## src/rtl/counter_sequencer_pkg.sv

```systemverilog
`default_nettype none
// ============================================================================
//  Module      : counter_sequencer_pkg
//  Description : Shared types, default widths and the round-robin picker
//                used by the counter sequencer.
//                Contents: state_t (IDLE/RUN/DONE, binary encoded),
//                rr_pick_t {valid, idx}, rr_pick(req, ptr, num).
//  Revision    : 1.0 - initial release
// ============================================================================
package counter_sequencer_pkg;

    localparam int DEFAULT_NUM_REQ     = 4;
    localparam int DEFAULT_COUNT_WIDTH = 4;

    // The picker works on a fixed-width request vector so one function
    // serves every legal NUM_REQ (2..8); unused upper bits are tied low.
    localparam int MAX_REQ = 8;
    localparam int IDX_W   = 3;

    typedef enum logic [1:0] {
        ST_IDLE = 2'd0,
        ST_RUN  = 2'd1,
        ST_DONE = 2'd2
    } state_t;

    typedef struct packed {
        logic             valid;
        logic [IDX_W-1:0] idx;
    } rr_pick_t;

    // First set request bit strictly after ptr, searching upward and
    // wrapping modulo num. The previous owner therefore has lowest priority.
    function automatic rr_pick_t rr_pick(
        input logic [MAX_REQ-1:0] req,
        input logic [IDX_W-1:0]   ptr,
        input int                 num
    );
        rr_pick_t         pick;
        int               cand;
        logic [IDX_W-1:0] cand_idx;
        pick.valid = 1'b0;
        pick.idx   = '0;
        for (int k = 1; k <= MAX_REQ; k++) begin
            if (k <= num && !pick.valid) begin
                cand     = (int'(ptr) + k) % num;
                cand_idx = cand[IDX_W-1:0];
                if (req[cand_idx]) begin
                    pick.valid = 1'b1;
                    pick.idx   = cand_idx;
                end
            end
        end
        return pick;
    endfunction

endpackage : counter_sequencer_pkg
`default_nettype wire

```

## src/rtl/counter_core.sv

```systemverilog
`default_nettype none
// ============================================================================
//  Module      : counter_core
//  Description : COUNT_WIDTH-bit up-counter with synchronous clear and
//                increment enable. Clear has priority over enable.
//  Ports       : clk, rst (async, active-high), i_clear, i_enable, o_count
//  Revision    : 1.0 - initial release
// ============================================================================
module counter_core #(
    parameter int COUNT_WIDTH = 4
) (
    input  logic                   clk,
    input  logic                   rst,
    input  logic                   i_clear,
    input  logic                   i_enable,
    output logic [COUNT_WIDTH-1:0] o_count
);

    logic [COUNT_WIDTH-1:0] r_count;

    always_ff @(posedge clk or posedge rst) begin
        if (rst) begin
            r_count <= '0;
        end else if (i_clear) begin
            r_count <= '0;
        end else if (i_enable) begin
            r_count <= r_count + COUNT_WIDTH'(1);
        end
    end

    assign o_count = r_count;

endmodule : counter_core
`default_nettype wire

```

## src/rtl/counter_sequencer.sv

```systemverilog
`default_nettype none
// ============================================================================
//  Module      : counter_sequencer
//  Description : Round-robin sharing of one up-counter between NUM_REQ
//                requesters. The owner holds the counter for its programmed
//                number of enabled ticks, then gets a one-cycle done pulse.
//  Ports       : clock_i, reset_i (async, active-high)
//                req_i[NUM_REQ]       request levels
//                target_i[NUM_REQ*CW] packed per-requester targets
//                abort_i              abort current run
//                grant_o, done_o      one-hot owner / completion pulse
//                busy_o               high in RUN and DONE
//                counter_enable_o     increment strobe (combinational)
//                counter_value_o      current count
//  Revision    : 1.0 - initial release
// ============================================================================
module counter_sequencer
    import counter_sequencer_pkg::*;
#(
    parameter int NUM_REQ     = DEFAULT_NUM_REQ,
    parameter int COUNT_WIDTH = DEFAULT_COUNT_WIDTH
) (
    input  logic                           clock_i,
    input  logic                           reset_i,
    input  logic [NUM_REQ-1:0]             req_i,
    input  logic [NUM_REQ*COUNT_WIDTH-1:0] target_i,
    input  logic                           abort_i,
    output logic [NUM_REQ-1:0]             grant_o,
    output logic [NUM_REQ-1:0]             done_o,
    output logic                           busy_o,
    output logic                           counter_enable_o,
    output logic [COUNT_WIDTH-1:0]         counter_value_o
);

    // Pointer starts at the last requester so requester 0 wins first.
    localparam logic [IDX_W-1:0] C_PTR_RESET = IDX_W'(NUM_REQ - 1);

    state_t                 r_state, w_state_nxt;
    logic [IDX_W-1:0]       r_owner, w_owner_nxt;
    logic [IDX_W-1:0]       r_ptr,   w_ptr_nxt;
    logic [COUNT_WIDTH-1:0] r_target, w_target_nxt;

    logic [NUM_REQ-1:0]     r_grant, w_grant_nxt;
    logic [NUM_REQ-1:0]     r_done,  w_done_nxt;
    logic                   r_busy,  w_busy_nxt;

    logic [MAX_REQ-1:0]     w_req_pad;
    rr_pick_t               w_pick;
    logic [COUNT_WIDTH-1:0] w_target_sel;
    logic [COUNT_WIDTH-1:0] w_count;
    logic                   w_abort;
    logic                   w_at_target;
    logic                   w_clear;
    logic                   w_enable;

    always_comb begin
        w_req_pad              = '0;
        w_req_pad[NUM_REQ-1:0] = req_i;
    end

    assign w_pick = rr_pick(w_req_pad, r_ptr, NUM_REQ);

    always_comb begin
        w_target_sel = '0;
        for (int k = 0; k < NUM_REQ; k++) begin
            if (w_pick.idx == IDX_W'(k)) begin
                w_target_sel = target_i[k*COUNT_WIDTH +: COUNT_WIDTH];
            end
        end
    end

    // Dropping the owner's request is treated exactly like abort_i.
    assign w_abort     = (r_state == ST_RUN) && (abort_i || !w_req_pad[r_owner]);
    assign w_at_target = (w_count == r_target);

    // ------------------------------------------------------------------
    // State register (with owner, target and round-robin pointer)
    // ------------------------------------------------------------------
    always_ff @(posedge clock_i or posedge reset_i) begin
        if (reset_i) begin
            r_state  <= ST_IDLE;
            r_owner  <= '0;
            r_target <= '0;
            r_ptr    <= C_PTR_RESET;
        end else begin
            r_state  <= w_state_nxt;
            r_owner  <= w_owner_nxt;
            r_target <= w_target_nxt;
            r_ptr    <= w_ptr_nxt;
        end
    end

    // ------------------------------------------------------------------
    // Next-state logic
    // ------------------------------------------------------------------
    always_comb begin
        w_state_nxt  = r_state;
        w_owner_nxt  = r_owner;
        w_target_nxt = r_target;
        w_ptr_nxt    = r_ptr;
        w_clear      = 1'b0;
        case (r_state)
            ST_IDLE: begin
                if (w_pick.valid) begin
                    w_state_nxt  = ST_RUN;
                    w_owner_nxt  = w_pick.idx;
                    w_target_nxt = w_target_sel;
                    w_clear      = 1'b1;
                end
            end
            ST_RUN: begin
                // Abort is checked first so it beats a simultaneous finish.
                if (w_abort) begin
                    w_state_nxt = ST_IDLE;
                    w_ptr_nxt   = r_owner;
                end else if (w_at_target) begin
                    w_state_nxt = ST_DONE;
                end
            end
            ST_DONE: begin
                w_state_nxt = ST_IDLE;
                w_ptr_nxt   = r_owner;
            end
            default: begin
                w_state_nxt = ST_IDLE;
            end
        endcase
    end

    // ------------------------------------------------------------------
    // Output logic: next values of the registered outputs, plus the
    // combinational enable. Enable is also gated by abort so an aborted
    // run leaves the counter at the value it had when abort was seen.
    // ------------------------------------------------------------------
    always_comb begin
        w_grant_nxt = '0;
        w_done_nxt  = '0;
        for (int k = 0; k < NUM_REQ; k++) begin
            w_grant_nxt[k] = (w_state_nxt == ST_RUN)  && (w_owner_nxt == IDX_W'(k));
            w_done_nxt[k]  = (w_state_nxt == ST_DONE) && (w_owner_nxt == IDX_W'(k));
        end
        w_busy_nxt = (w_state_nxt == ST_RUN) || (w_state_nxt == ST_DONE);
        w_enable   = (r_state == ST_RUN) && !w_at_target && !w_abort;
    end

    always_ff @(posedge clock_i or posedge reset_i) begin
        if (reset_i) begin
            r_grant <= '0;
            r_done  <= '0;
            r_busy  <= 1'b0;
        end else begin
            r_grant <= w_grant_nxt;
            r_done  <= w_done_nxt;
            r_busy  <= w_busy_nxt;
        end
    end

    counter_core #(
        .COUNT_WIDTH (COUNT_WIDTH)
    ) u_counter_core (
        .clk      (clock_i),
        .rst      (reset_i),
        .i_clear  (w_clear),
        .i_enable (w_enable),
        .o_count  (w_count)
    );

    assign grant_o          = r_grant;
    assign done_o           = r_done;
    assign busy_o           = r_busy;
    assign counter_enable_o = w_enable;
    assign counter_value_o  = w_count;

endmodule : counter_sequencer
`default_nettype wire
```

## config.mk

```make
export PLATFORM = asap7
export DESIGN_NAME = counter_sequencer
export DESIGN_NICKNAME = d
export VERILOG_FILES = /design/src/rtl/counter_sequencer_pkg.sv /design/src/rtl/counter_core.sv /design/src/rtl/counter_sequencer.sv
export SDC_FILE = /design/constraint.sdc
export NUM_CORES = 1
export LEC_CHECK = 0
export ABC_AREA = 1
export BUFFER_PORTS_ARGS = -buffer_cell BUFx2_ASAP7_75t_R
export CORE_MARGIN = 1.2
export CORE_UTILIZATION = 51
export CORNER = BC
export DETAILED_ROUTE_END_ITERATION = 6
export PLACE_DENSITY = 0.78
export REMOVE_ABC_BUFFERS = 1
export SLEW_MARGIN = 20
export SYNTH_ARGS = -nofsm -noshare
export SYNTH_HDL_FRONTEND = slang
export SYNTH_HIERARCHICAL = 1
export SYNTH_MINIMUM_KEEP_SIZE = 0
export SYNTH_SLANG_ARGS = --single-unit
```

## constraint.sdc

```tcl
# times in ps, capacitances in fF
create_clock -name clock_i -period 270 [get_ports clock_i]
set_input_delay 40.5 -clock clock_i [delete_from_list [all_inputs] [get_ports clock_i]]
set_output_delay 40.5 -clock clock_i [all_outputs]
set_load 5 [all_outputs]
```

==> flow_summary.ini <==
[outcome]
status = finished clean

[setup_path]
crit_slowest_cell = DFFASRHQNx1
critPathMaxFanout = 6
start_kind = register
worstSetupEndpointType = register
path_delay_family = simple AND/OR/NAND/NOR gates
r2r-start = r_ptr[0]
cp-endpoint = grant_o[0]
crit_required_ps = 297
crit_top_cell = NAND2x2
crit_start = r_ptr[0]
timing.rr.end = grant_o[0]
crit_type = register to register
path_depth = 13
worstPathArrival_ps = 288
reg2reg_slack_ps = 9
crit_chain = BUFx3 > INVx2 > NAND2x2 > AOI21x1 > NOR2x2 > INVx3 > NOR2x2 > NAND3x2 > NAND2x2 > NAND2x2 > OAI21x1 > INVx3 > AND4x2
rr_worst_depth = 13
slowest_delay_ps = 48
cp_num_buf_inv = 4

[synth]
synth_warnings = 33
synth_area_leaders = DFFASRHQNx1, NAND2x1, NOR2x1
synthSimpleGateAreaFrac_pct = 41.4
yosysMostFrequentCell = INVx1
synthCells = 211
yosys-top-cells-count = INVx1, NAND2x1, DFFASRHQNx1
synthAdderAreaFrac_pct = 0
ys.flop_type = DFFASRHQNx1
synth_xor_area_share_pct = 2.94
syn_avg_cell_area_um2 = 0.129
synth_top_area_share_pct = 33.3
ys_seq_area_share_pct = 33.3
yosys.area.top_type = DFFASRHQNx1
syn-cell-area_um2 = 27.3
ys_seq_elements = 24
synth_compound_area_share_pct = 13.1
synth_comb_area_leader = simple AND/OR/NAND/NOR gates
yosysUniqueCellTypes = 27
async_reset_ff_share_pct = 100

[cts]
clockBufferDepth = 2
clk_pin_slew_ps = 31
cts_inserted_buffers = 3
cts_root_buf = BUFx2
cts.sinks = 24
clk_latency_ps = 37
tritoncts = done
ctsHtreeMaxLevel = 1

[run]
cap_violations = 0

[power]
p_leak_uw = 0.0181
pwr-share-seq_pct = 15.1
swShare_pct = 54.6
ir_worst_vdd_uv = 7500
clockPowerShare_pct = 4.5
p_int_uw = 610
p_per_area_nw_per_um2 = 39400
combinationalPowerShare_pct = 80.4
p_sw_uw = 733

[routing]
top_layer = M5
dr_total_vias = 1867
m4WireLength_um = 41
drt_first_pass_iters = 3
drt-m2-wl_um = 182
routedWlPerCell_um = 1.34
drc_errors = 0
drt_iter0_drc = 33
via_per_inst = 5.49
wl_m3_um = 217
antenna_left = 0
drt-total-wl_um = 456

[sta]
slew-limit-headroom_pct = 83.5
worst_slack_ps = 9.28
setup_viol = 0
fin_crit_sh_pct = 96.6
hold_violations = 0
period_needed_ps = 261
rsz0062_at_grt = yes
final_max_slew_viol_count = 0
timing_worst_slew_pin_value_ps = 52.8
finClkSkew_ps = 3.67
max_freq_mhz = 3840

[grt]
grt_pass1_wl_um = 789
grt.total_usage_pct = 6.06
first_global_vias = 1903
overflow = 0
grt_start_max_net_pins = 21

[floorplanning]
die-height_um = 9.72
die_area_um2 = 94.4
ios = 37
start_util_pct = 53.8
die_w_um = 9.72
core_um2 = 50.8
rows = 26

[placement]
place_inst = 328
dp_hpwl_um = 383
gp_congestion = 0.537
place_area_um2 = 33.0
portBuffers = 36
place_ws_ps = 2.93

[cells_and_area]
area_delta_synth_final_pct = 24.9
stdcell_count = 340
num_antenna_cells = 0
final_nets = 312
drive_gt1_share_pct = 38.9
fin_area_um2 = 34.1

[min_path]
hold_class = input pin to async pin
## flip-flops by register name (all words and copies together), names as in the netlist
name / flops
u_counter_core/o_count: 4
busy_o: 1
r_owner: 3
r_ptr: 2
r_state: 2
grant_o: 4
r_target: 4
done_o: 4
## layout make-up
class	instances	area [um2]
fill	298	16.7
multi-input combinational	142	15.9
sequential	24	9.10
timing repair buffer	54	4.30
inverter	40	1.98
tap	52	1.52
tie	24	1.05
clock buffer	3	0.219
clock inverter	1	0.0729
## stage by stage
| stage | hold slack [ps] | setup TNS [ps] | power (uW) | util (%) |
|---|---|---|---|---|
| after floorplan | 35.8 | -562 | 1050 | - |
| after global placement | 49.9 | 0 | 1220 | 64.9 |
| after detailed placement | 49.9 | 0 | 1220 | 64.9 |
| after CTS | 11.6 | 0 | 1290 | 65.8 |
| after global routing | 10.4 | -0.162 | 1400 | 67.2 |
| final | 11.7 | 0 | 1340 | 67.2 |
## worst min path at each step
stage / from / end / slack [ps] / depth (start not counted)
4_1_cts: reset_i / u_counter_core/o_count[2] / 12 / 3
2_1_floorplan: reset_i / u_counter_core/o_count[0] / 36 / 1
3_5_place_dp: r_target[2] / r_target[2] / 50 / 2
6_report: reset_i / u_counter_core/o_count[2] / 12 / 3
5_1_grt: reset_i / u_counter_core/o_count[3] / 10 / 3
3_3_place_gp: r_target[2] / r_target[2] / 50 / 2
## repair_timing
action / 4_1_cts / 5_1_grt
setup buffers: 1 / 6
endpoints found under the hold margin: 4 / 0
pin swaps: 0 / 5
gates resized for setup: 0 / 3
setup endpoints to repair: 5 / 11
hold buffers: 1 / 0
## power groups by stage
| stage | Combinational [uW] | Sequential (uW) | Clock, uW |
|---|---|---|---|
| detailed placement | 1010 | 209 | 0 |
| floorplan | 837 | 217 | 0 |
| CTS | 1020 | 203 | 60.5 |
| global route | 1130 | 206 | 63.7 |
| global placement | 1010 | 208 | 0 |
| finish | 1080 | 203 | 60.0 |
## placed cells by master, fill, tap and decap left out
cell	n
AND2x2	11
AND2x4	1
AND3x1	7
AND3x2	1
AND4x2	2
AO21x1	7
AOI21x1	10
BUFx2	40
BUFx3	15
BUFx6f	2
DFFASRHQNx1	24
INVx1	31
INVx2	3
INVx3	6
INVx4	1
NAND2x1	27
NAND2x2	9
NAND3x1	8
NAND3x2	1
NOR2x1	21
NOR2x2	10
NOR3x1	5
OA211x2	1
OA21x2	4
OAI21x1	11
OR3x1	1
TIEHIx1	24
XNOR2x2	1
XOR2x2	4
## cells by family (layout without fill, tap and decap cells)
| kind of cell | count (synthesis) | in the layout |
|---|---|---|
| compound gates | 33 | 33 |
| xor+xnor | 5 | 5 |
| buf+inv | 43 | 98 |
| flops | 24 | 24 |
| other cells | 2 | 24 |
| simple gates | 104 | 104 |
## per-layer routing
layer  vias up  track usage (%)
M1         777                -
M2         983             13.4
M3          93             12.1
M4          14             2.56
M5           0             1.30
M6           0                0
M7           -                0
## worst register-to-register path, stage delays in order, from the launching register on
cell and delay [ps]:
DFFASRHQNx1 48, BUFx3 19, INVx2 14, NAND2x2 10, AOI21x1 17, NOR2x2 15, INVx3 10, NOR2x2 15
NAND3x2 21, NAND2x2 16, NAND2x2 11, OAI21x1 17, INVx3 14, AND4x2 26
(Power assumes the default switching activity.)
